$ cat src/rtl/serial_adder_pkg.sv
// serial_adder_pkg: shared types and helpers for the bit-serial adder.
//   state_t   - controller states (encoding 2'd3 is unused and recovers to IDLE)
//   cnt_width - bit-counter width for a given operand width (minimum 1 bit)
package serial_adder_pkg;

    typedef enum logic [1:0] {
        IDLE = 2'd0,
        RUN  = 2'd1,
        DONE = 2'd2
    } state_t;

    function automatic int cnt_width(input int width);
        return (width > 1) ? $clog2(width) : 1;
    endfunction

endpackage

$ cat src/rtl/serial_adder_full_add_cell.sv
// full_add_cell: combinational one-bit add cell used by serial_adder.
//   a, b, c : operand bits and carry-in (borrow-in in subtract mode)
//   sub     : present only with SERIAL_ADDER_SUB_EN; 1 selects subtract
//   s       : sum (difference) bit
//   co      : carry-out (borrow-out in subtract mode)
module full_add_cell (
    input  logic a,
    input  logic b,
    input  logic c,
`ifdef SERIAL_ADDER_SUB_EN
    input  logic sub,
`endif
    output logic s,
    output logic co
);

    always_comb begin
        s = a ^ b ^ c;
`ifdef SERIAL_ADDER_SUB_EN
        if (sub) begin
            co = (~a & b) | (~(a ^ b) & c);
        end else begin
            co = (a & b) | (a & c) | (b & c);
        end
`else
        co = (a & b) | (a & c) | (b & c);
`endif
    end

endmodule

$ cat src/rtl/serial_adder.sv
// serial_adder: bit-serial WIDTH-bit adder, LSB first, one bit per clock.
//   Optional subtract mode under macro SERIAL_ADDER_SUB_EN (adds port sub_in).
// Ports:
//   clk_in   - clock, rising edge
//   rst_n_in - asynchronous active-low reset
//   start_in - start request, accepted only in IDLE
//   a_in     - operand A, sampled on accepted start
//   b_in     - operand B, sampled on accepted start
//   c_in     - carry-in / borrow-in, sampled on accepted start
//   sub_in   - (SERIAL_ADDER_SUB_EN only) 1 = subtract
//   sum_out  - registered result, updated only on completion
//   c_out    - registered carry-out / borrow-out
//   busy_out - high in RUN and DONE
//   done_out - one-cycle completion pulse
module serial_adder
    import serial_adder_pkg::*;
#(
    parameter int WIDTH = 8
) (
    input  logic             clk_in,
    input  logic             rst_n_in,
    input  logic             start_in,
    input  logic [WIDTH-1:0] a_in,
    input  logic [WIDTH-1:0] b_in,
    input  logic             c_in,
`ifdef SERIAL_ADDER_SUB_EN
    input  logic             sub_in,
`endif
    output logic [WIDTH-1:0] sum_out,
    output logic             c_out,
    output logic             busy_out,
    output logic             done_out
);

    localparam int CNT_W = cnt_width(WIDTH);
    localparam logic [CNT_W-1:0] LAST_BIT = CNT_W'(WIDTH - 1);

    state_t           state;
    logic [WIDTH-1:0] a_sh;
    logic [WIDTH-1:0] b_sh;
    logic [WIDTH-1:0] a_next;
    logic             carry;
    logic [CNT_W-1:0] cnt;
    logic             bit_sum;
    logic             bit_co;
`ifdef SERIAL_ADDER_SUB_EN
    logic             sub_q;
`endif

    full_add_cell u_cell (
        .a   (a_sh[0]),
        .b   (b_sh[0]),
        .c   (carry),
`ifdef SERIAL_ADDER_SUB_EN
        .sub (sub_q),
`endif
        .s   (bit_sum),
        .co  (bit_co)
    );

    // The A shift register doubles as the result accumulator: each consumed
    // LSB frees the MSB slot that receives the new sum bit, so after WIDTH
    // shifts it holds the complete result.
    generate
        if (WIDTH == 1) begin : g_acc_w1
            assign a_next = bit_sum;
        end else begin : g_acc_wn
            assign a_next = {bit_sum, a_sh[WIDTH-1:1]};
        end
    endgenerate

    always_ff @(posedge clk_in or negedge rst_n_in) begin
        if (!rst_n_in) begin
            state    <= IDLE;
            a_sh     <= '0;
            b_sh     <= '0;
            carry    <= 1'b0;
            cnt      <= '0;
            sum_out  <= '0;
            c_out    <= 1'b0;
            busy_out <= 1'b0;
            done_out <= 1'b0;
`ifdef SERIAL_ADDER_SUB_EN
            sub_q    <= 1'b0;
`endif
        end else begin
            done_out <= 1'b0;
            case (state)
                IDLE: begin
                    if (start_in) begin
                        a_sh     <= a_in;
                        b_sh     <= b_in;
                        carry    <= c_in;
                        cnt      <= '0;
`ifdef SERIAL_ADDER_SUB_EN
                        sub_q    <= sub_in;
`endif
                        busy_out <= 1'b1;
                        state    <= RUN;
                    end
                end
                RUN: begin
                    a_sh  <= a_next;
                    b_sh  <= b_sh >> 1;
                    carry <= bit_co;
                    cnt   <= cnt + CNT_W'(1);
                    if (cnt == LAST_BIT) begin
                        sum_out  <= a_next;
                        c_out    <= bit_co;
                        done_out <= 1'b1;
                        state    <= DONE;
                    end
                end
                DONE: begin
                    busy_out <= 1'b0;
                    state    <= IDLE;
                end
                default: begin
                    busy_out <= 1'b0;
                    state    <= IDLE;
                end
            endcase
        end
    end

endmodule

$ cat config.mk
export PLATFORM = ihp-sg13g2
export DESIGN_NAME = serial_adder
export DESIGN_NICKNAME = d
export VERILOG_FILES = /design/src/rtl/serial_adder_pkg.sv /design/src/rtl/serial_adder_full_add_cell.sv /design/src/rtl/serial_adder.sv
export SDC_FILE = /design/constraint.sdc
export NUM_CORES = 1
export LEC_CHECK = 0
export BUFFER_PORTS_ARGS = -buffer_cell sg13g2_buf_2
export CAP_MARGIN = 10
export CORE_MARGIN = 25
export CORE_UTILIZATION = 50
export CTS_CLUSTER_DIAMETER = 120
export DETAILED_ROUTE_END_ITERATION = 16
export PLACE_DENSITY = 0.75
export SYNTH_ARGS = -nofsm -noshare
export SYNTH_HDL_FRONTEND = slang
export SYNTH_SLANG_ARGS = --single-unit
$ cat constraint.sdc
create_clock -name clk_in -period 2.1 [get_ports clk_in]
set_input_delay 0.525 -clock clk_in [delete_from_list [all_inputs] [get_ports clk_in]]
set_output_delay 0.525 -clock clk_in [all_outputs]
set_load 0.05 [all_outputs]
==> flow_summary.toml, run 1 <==
[power]
ir_drop_v = 0.006196
p_leak_nw = 152.3
comb_power_share_pct = 32.8
netSwitchingFraction_pct = 26.48
seqPwrFrac_pct = 54.6
netSwitchingPower_mw = 0.6672
power.density_nw_per_um2 = 792.6
p_int_mw = 1.852
p_clk_share_pct = 12.6

[place]
routabilityCongestion = 0.4903
preCtsSetupSlack_ps = 754.0
hpwl_mm = 3.405
portBuffers = 30

[sta]
setup_ws_ps = 858.4
finalHoldViolCount = 0
tightest_slew_ps = 229.8
min_period_ps = 1242
drv_fanout = 0
period_share_pct = 59.12
setup_viol = 0
skew_ps = 4.127
setup_tns_ps = 0
slew_viol_final = 0
maxSlewHeadroom_pct = 90.84
fmax_mhz = 805.4
rsz0062_at_grt = "false"

[cts]
tritoncts = "done"
clock_latency_ps = 220
holdBufCountCts = 0
cts-root-buf = "buf_4"
cts_buffer_depth = 2
clk_pin_slew_ps = 40
cts_resized = 0
cts_setup_buffers = 0
cts_max_level = 3
numCtsBuffers = 9
cts_sinks = 33

[cells_and_area]
final_cell_mix = "dfrbpq_1 (33), mux2_1 (31), buf_2 (30), inv_1 (12), buf_1 (10)"
layout.nets = 182
drive_gt1_share_pct = 29.34
mostFrequentLayoutCell = "dfrbpq_1"
diodes = 0
fillers = 277
area_growth_pct = 13.91
fin_util_pct = 59.88

[global_routing]
grt_pass1_vias = 1080
grt_pass1_wl_mm = 6.912
grt.overflow.total = 0
grt_start_max_net_pins = 9
antenna_found_initial = 0
grt_use_total_pct = 4.095

[routing]
wl_per_cell_microns = 26.14
avgViaCountPerCell = 5.766
dr_wl_metal4_microns = 1
route.metal3.wl_mm = 2.005
drcViolationCount = 0
drt-total-wl_mm = 4.366
num_vias = 963
ant_nets = 0
wl_metal2_mm = 2.360
firstDrtPassIters = 4
drtIter0Drc = 50

[worst_setup_path]
cp_max_fo = 8
worstPathRequired_ps = 2200
path_class = "flip-flop to flip-flop"
r2r-start = "state[0]$_DFFE_PN0P_"
worstPathArrival_ps = 1340
worstSetupStartpoint = "state[0]$_DFFE_PN0P_"
worstSetupStartpointType = "flip-flop"
cp-end-kind = "flip-flop"

[synthesis]
synthTopCellsByArea = "dfrbpq_1 (58%), mux2_1 (20%), mux2_2 (4.3%)"
synth_top_cell_by_area = "dfrbpq_1"
syn_avg_cell_area_sq_um = 24.06
yosysTopAreaCellShare_pct = 57.93
ys_seq_area_share_pct = 57.93
postSynthRegisterBits = 33
syn_nets = 136
yosysWarnings = 1
synthCells = 116
syn_area_sq_um = 2791
synth_cell_types = 22

[floorplanning]
fp.coreArea_sq_um = 5309
taps = 0
num_rows = 19
start_util_pct = 52.56
die_w_microns = 124.7
die_area_sq_um = 15550
io_pins = 31
die_h_microns = 124.7

[min_path]
hp-class = "flip-flop to flip-flop"
hp-start = "busy_out$_DFFE_PN0P_"

[outcome]
outcome = "complete, no violations"

[run]
maxCapViolCount = 0
-- power by group through the flow --
stage / Combinational (mW) / Clock (mW) / Sequential (mW)
after floorplan: 0.560 / 0 / 1.51
after global placement: 0.820 / 0 / 1.38
after detailed placement: 0.835 / 0 / 1.39
after CTS: 0.839 / 0.326 / 1.38
after global routing: 0.897 / 0.353 / 1.40
final: 0.826 / 0.318 / 1.38
-- worst max-delay path, cell delays in order, from the launching register on --
cell	delay, ps
dfrbpq_1	250
nand2b_2	70
buf_1	210
or2_2	180
buf_1	220
mux2_1	210
-- metrics by stage --
stage | std cells | hold WS (ps) | power (mW) | area (sq um)
after floorplan | 116 | 277.0 | 2.071 | 2791
after global placement | 151 | 271.8 | 2.199 | 3010
after detailed placement | 151 | 279.9 | 2.223 | 3010
after CTS | 167 | 291.1 | 2.545 | 3179
after global routing | 167 | 310.7 | 2.654 | 3179
final | 167 | 291.6 | 2.519 | 3179
-- path summary, 6_finish.rpt --
check | depth (start not counted) | to | slack [ps]
setup / recovery | 5 | sum_out[3]$_DFFE_PN0P_ | 860
min in group asynchronous | 1 | cnt[0]$_DFFE_PN0P_ | 530
hold reg to reg | 2 | busy_out$_DFFE_PN0P_ | 290
setup reg to reg | 5 | sum_out[3]$_DFFE_PN0P_ | 860
max in group asynchronous | 2 | sum_out[4]$_DFFE_PN0P_ | 1270
hold / removal | 2 | busy_out$_DFFE_PN0P_ | 290
-- area by class of cell --
cell class              count  area [sq um]  share of cell area, %
flip-flops and latches     33          1617                  50.86
multi-input cells          73          1022                  32.13
repair buffers             40         344.7                  10.84
clock buffers               9         130.6                  4.110
clock inverters             7         38.10                  1.199
inverters                   5         27.22                 0.8562
-- logic make-up (layout without fill, tap and decap cells) --
family	after synthesis	count (layout)	synth area share [%]
and+or+nand+nor	22	22	6.762
muxes	37	37	24.45
DFF	33	33	57.93
xor gates and xnor gates	2	2	1.040
buffers and inverters	10	61	5.462
AOI/OAI and AO/OA	12	12	4.352
-- synth_stat cells --
master,n
buf_16,1
o21ai_1,6
buf_8,3
buf_2,1
nor2_1,8
inv_1,5
or2_2,2
nand2_1,5
a21o_1,2
a21oi_1,1
mux2_2,6
xnor2_1,2
and2_1,1
mux2_1,31
a22oi_1,3
nor2_2,1
nand2b_2,1
nand3_1,1
dfrbpq_1,33
nor3_1,1
or2_1,1
nor4_1,1
-- flip-flops by register name, summed over array words and instances, names as in the netlist --
signal / flops
b_sh: 8
cnt: 3
carry: 1
state: 2
done_out: 1
busy_out: 1
c_out: 1
a_sh: 8
sum_out: 8
-- routing by layer --
| layer | global-route usage, % | vias up | part of all wire (%) |
|---|---|---|---|
| Metal5 | 0 | - | 0 |
| Metal3 | 6.837 | 2 | 46 |
| Metal2 | 9.875 | 432 | 54 |
| Metal1 | - | 529 | - |
| Metal4 | 0 | 0 | 0.023 |
Note: power is estimated with default switching activity, not from simulation.
==> run 2: changes to the inputs <==
ABC_AREA = 1   (was not set)
CORE_UTILIZATION = 49   (was 50)
PLACE_DENSITY = 0.77   (was 0.75)
clock period = 1 ns   (was 2.1 ns; I/O delays follow)
==> run 2 against run 1 <==
Against the previous run: sequential cell count did not move; cell count rose by 35%; first-iteration DRC count rose by 72%; via count increased by 33%; sequential power grew 110%; sequential share of layout area decreased by 1.1 points; fmax is 37% higher.
==> flow_summary.toml, run 2 <==
[outcome]
outcome = "complete, no violations"

[sta]
skew_ps = 6.733
setup_tns_ps = 0
fmax_mhz = 1105
setup_viol = 0
min_period_ps = 905.2
rsz0062_at_grt = "false"
drv_fanout = 0
holdWs_ps = 210.9
tightest_slew_ps = 169.1
finalHoldViolCount = 0
period_share_pct = 90.52
maxSlewHeadroom_pct = 93.26
slew_viol_final = 0

[min_path]
hp-class = "input port to flip-flop"
hp-start = "b_in[7]"

[floorplanning]
io_pins = 31
die_w_microns = 124.4
fp.coreArea_sq_um = 5309
num_rows = 19
taps = 0
die_h_microns = 124.4
die_area_sq_um = 15480
start_util_pct = 51.13

[place]
postPlaceCellArea_sq_um = 3077
routabilityCongestion = 0.4829
hpwl_mm = 4.056
portBuffers = 30

[synthesis]
syn_area_sq_um = 2714
syn_nets = 187
syn_avg_cell_area_sq_um = 16.25
ys_seq_area_share_pct = 59.56
synth_cell_types = 20
synth_flop_cell = "dfrbpq_1"
yosysTopAreaCellShare_pct = 59.56
synth_most_common_cell = "nand2_1"
yosysWarnings = 1
synthCells = 167
synth_common_cells = "nand2_1 (34), dfrbpq_1 (33), o21ai_1 (25)"
synthTopCellsByArea = "dfrbpq_1 (60%), nand2_1 (9.1%), o21ai_1 (8.4%)"
synth_top_cell_by_area = "dfrbpq_1"
postSynthRegisterBits = 33

[routing]
drtIter0Drc = 86
ant_nets = 0
avgViaCountPerCell = 5.650
drt-total-wl_mm = 5.207
drcViolationCount = 0
wl_per_cell_microns = 23.04
firstDrtPassIters = 4
num_vias = 1277

[cts]
cts_sinks = 33
cts_max_level = 3
cts_setup_buffers = 0
cts_buffer_depth = 2
numCtsBuffers = 9
tritoncts = "done"
cts-root-buf = "buf_4"
clk_pin_slew_ps = 40
clock_latency_ps = 220

[global_routing]
grt_use_total_pct = 4.988
grt_pass1_vias = 1332
grt_pass1_wl_mm = 8.488
grt.overflow.total = 0
antenna_found_initial = 0
grt_start_max_net_pins = 9

[worst_setup_path]
crit_chain = "nand2_1, nor3_2, buf_2, buf_1, o21ai_1"
cp.buffers_inverters = 2
r2r-start = "cnt[0]$_DFFE_PN0P_"
worstSetupStartpointType = "flip-flop"
slowest_stage = "dfrbpq_1"
worstSetupStartpoint = "cnt[0]$_DFFE_PN0P_"
worstPathRequired_ps = 1100
cp_max_fo = 7
path_class = "flip-flop to flip-flop"
critPathMaxStageDelay_ps = 220
worstPathArrival_ps = 1010
critPathTopFamily = "simple AND/OR/NAND/NOR gates"
cp-end-kind = "flip-flop"

[power]
p_total_mw = 5.131
p_leak_nw = 143.2
power.density_nw_per_um2 = 1579
ir_drop_v = 0.01589

[cells_and_area]
drive_gt1_share_pct = 22.57
diodes = 0
area_growth_pct = 19.72
layout.nets = 241
mostFrequentLayoutCell = "buf_2"
final_cell_mix = "buf_2 (36), nand2_1 (34), dfrbpq_1 (33), o21ai_1 (25), nor2_1 (22)"
fin_area_sq_um = 3250
reg.largest.list = "a_sh (8), b_sh (8), sum_out (8)"

[run]
maxCapViolCount = 0
[run 2: power by group]
group          switching (mW)  internal, mW
logic                    1.02         0.568
clock network           0.328         0.350
registers               0.237          2.63
[run 2: cell type report]
| cell class | count | area, sq um |
|---|---|---|
| clock buffers | 9 | 130.6 |
| clock inverters | 7 | 38.10 |
| fillers | 292 | 2059 |
| inverters | 16 | 94.35 |
| multi-input cells | 113 | 948.9 |
| flip-flops and latches | 33 | 1617 |
| repair buffers | 48 | 420.9 |
[run 2: worst reg2reg max path, stage delays in order (launching register included)]
cell and delay, ps:
dfrbpq_1 220, nand2_1 100, nor3_2 160, buf_2 160, buf_1 100, o21ai_1 60
[run 2: kinds of logic after synthesis]
family                    synth area share [%]
AOI/OAI and AO/OA                        14.97
xor gates and xnor gates                0.5348
buffers and inverters                    5.481
DFF                                      59.56
and+or+nand+nor                          19.45
[run 2: layer usage]
| layer | wire (microns) | part of all wire [%] | track usage, % |
|---|---|---|---|
| Metal5 | 0 | 0 | 0 |
| Metal3 | 2155 | 41 | 7.110 |
| Metal2 | 2951 | 57 | 13.61 |
| Metal4 | 100 | 1.9 | 0 |
[run 2: final timing paths]
kind / to / slack, ps / depth (start not counted)
setup reg to reg: sum_out[4]$_DFFE_PN0P_ / 90 / 5
setup / recovery: sum_out[4]$_DFFE_PN0P_ / 90 / 5
max in group asynchronous: state[1]$_DFFE_PN0P_ / 520 / 2
hold / removal: b_sh[7]$_DFFE_PN0P_ / 210 / 3
min in group asynchronous: a_sh[3]$_DFFE_PN0P_ / 270 / 1
hold reg to reg: cnt[2]$_DFFE_PN0P_ / 290 / 2
[run 2: through the flow]
step           utilization, %  instances  setup slack (ps)
3_3_place_gp            57.96        210             61.58
3_5_place_dp            57.96        210             58.47
5_1_grt                 61.21        226             7.924
2_1_floorplan               -        167             127.3
4_1_cts                 61.14        226             52.38
6_report                61.21        226             94.77
[run 2: timing repair]
item / CTS / global route
resized for setup: 0 / 2
hold buffers: 0 / 0
setup endpoints to repair: 0 / 4
endpoints found under the hold margin: 0 / 0
==> run 3: changes to the inputs <==
CORE_UTILIZATION = 50   (was 49)
PLACE_DENSITY = 0.75   (was 0.77)
clock period = 0.85 ns   (was 1 ns; I/O delays follow)
==> run 3 against run 2 <==
Against the previous run: sequential cell count stayed put; worst hold slack worse by 38 ps; wire length is 0.60% lower; largest cell class unchanged.
==> flow_summary.toml, run 3 (synthesis gave the netlist of run 2 again) <==
[worst_setup_path]
path_class = "flip-flop to flip-flop"
worstPathArrival_ps = 910
worstPathRequired_ps = 930
critPathTopFamily = "simple AND/OR/NAND/NOR gates"
cp_max_fo = 5
cp-end-kind = "flip-flop"
cp.buffers_inverters = 2
crit_chain = "inv_4, nand2_2, nor3_2, buf_2, nand2_1, o21ai_1"
slowest_stage = "dfrbpq_2"
critPathMaxStageDelay_ps = 200
worstSetupStartpointType = "flip-flop"

[sta]
drv_fanout = 0
period_share_pct = 97.50
tightest_slew_ps = 171.9
min_period_ps = 828.8
holdWs_ps = 172.9
rsz0062_at_grt = "true"
setup_tns_ps = 0
maxSlewHeadroom_pct = 93.14
finalHoldViolCount = 0
setup_viol = 0
slew_viol_final = 0
fmax_mhz = 1207
skew_ps = 3.475

[place]
dp.cells = 216
postPlaceCellArea_sq_um = 3146
hpwl_mm = 4.087
portBuffers = 30
routabilityCongestion = 0.4690

[routing]
drtIter0Drc = 108
ant_nets = 0
drcViolationCount = 0
drt-total-wl_mm = 5.176
wl_per_cell_microns = 21.84
num_vias = 1299
firstDrtPassIters = 4
avgViaCountPerCell = 5.481

[cts]
holdBufCountCts = 0
cts_buffer_depth = 2
tritoncts = "done"
clk_pin_slew_ps = 40
numCtsBuffers = 9
clock_latency_ps = 210
cts-root-buf = "buf_4"
cts_sinks = 33
cts_max_level = 3

[floorplanning]
io_pins = 31
fp.coreArea_sq_um = 5240
die_h_microns = 123.7
num_rows = 19
die_w_microns = 123.7
taps = 0
start_util_pct = 51.80
die_area_sq_um = 15300

[cells_and_area]
final_cell_mix = "buf_2 (38), nand2_1 (34), dfrbpq_1 (31), o21ai_1 (25), nor2_1 (22)"
area_growth_pct = 24.67
diodes = 0
fin_util_pct = 64.58
fin_area_sq_um = 3384
layout.cells.non_filler = 237
mostFrequentLayoutCell = "buf_2"
layout.nets = 252
drive_gt1_share_pct = 24.89
fillers = 271
reg.largest.list = "a_sh (8), b_sh (8), sum_out (8)"

[power]
p_leak_nw = 135.8
power.density_nw_per_um2 = 1832
ir_drop_v = 0.01272

[global_routing]
grt_pass1_vias = 1319
grt_use_total_pct = 4.850
antenna_found_initial = 0
grt_start_max_net_pins = 9
grt_pass1_wl_mm = 8.416
grt.overflow.total = 0

[outcome]
outcome = "complete, no violations"

[min_path]
hp-class = "input port to flip-flop"

[run]
maxCapViolCount = 0
-- run 3: routing by layer --
layer   up-vias  part of all wire, %  track usage, %  wire [microns]
Metal5        -                    0               0               0
Metal4        0                  2.8               0             144
Metal3       32                   40           6.702            2060
Metal2      564                   57           13.51            2971
Metal1      703                    -               -               -
-- run 3: repair_timing --
item                                    in CTS  in global routing
endpoints found under the setup margin       0                 24
setup buffers                                0                  5
gates resized for setup                      0                  9
-- run 3: area by class of cell --
| cell class | count | area [sq um] | area share (%) |
|---|---|---|---|
| clock inverters | 7 | 38.10 | 1.126 |
| inverters | 16 | 94.35 | 2.788 |
| repair buffers | 59 | 551.6 | 16.30 |
| multi-input cells | 113 | 948.9 | 28.04 |
| flip-flops and latches | 33 | 1620 | 47.88 |
| clock buffers | 9 | 130.6 | 3.861 |
-- run 3: path summary, 6_finish.rpt --
| path | from | to | slack, ps | cells past startpoint |
|---|---|---|---|---|
| max | state[1]$_DFFE_PN0P_ | sum_out[5]$_DFFE_PN0P_ | 20 | 6 |
| min | b_in[7] | b_sh[7]$_DFFE_PN0P_ | 170 | 3 |
| max reg2reg | state[1]$_DFFE_PN0P_ | sum_out[5]$_DFFE_PN0P_ | 20 | 6 |
| min reg2reg | cnt[2]$_DFFE_PN0P_ | cnt[2]$_DFFE_PN0P_ | 290 | 2 |
| max in group asynchronous | rst_n_in | a_sh[1]$_DFFE_PN0P_ | 430 | 2 |
| min in group asynchronous | rst_n_in | cnt[1]$_DFFE_PN0P_ | 340 | 2 |
-- run 3: report_power, final --
| group | total, mW | switching, mW | internal, mW |
|---|---|---|---|
| combinational | 2.07 | 1.26 | 0.803 |
| sequential | 3.35 | 0.257 | 3.09 |
| clock | 0.781 | 0.369 | 0.412 |
-- run 3: per-stage QoR --
| step | setup slack [ps] | total power, mW |
|---|---|---|
| 5_1_grt | -38.15 | 6.606 |
| 2_1_floorplan | -8.288 | 4.656 |
| 3_3_place_gp | 19.64 | 5.264 |
| 6_report | 21.22 | 6.200 |
| 4_1_cts | 8.079 | 6.153 |
| 3_5_place_dp | -13.38 | 5.355 |
-- run 3: worst reg2reg max path: cells and delay by family (launching register included) --
kind	cells	stage delay, ps
buffers and inverters	2	190
AOI/OAI and AO/OA	1	40
and+or+nand+nor	3	280
DFF	1	200
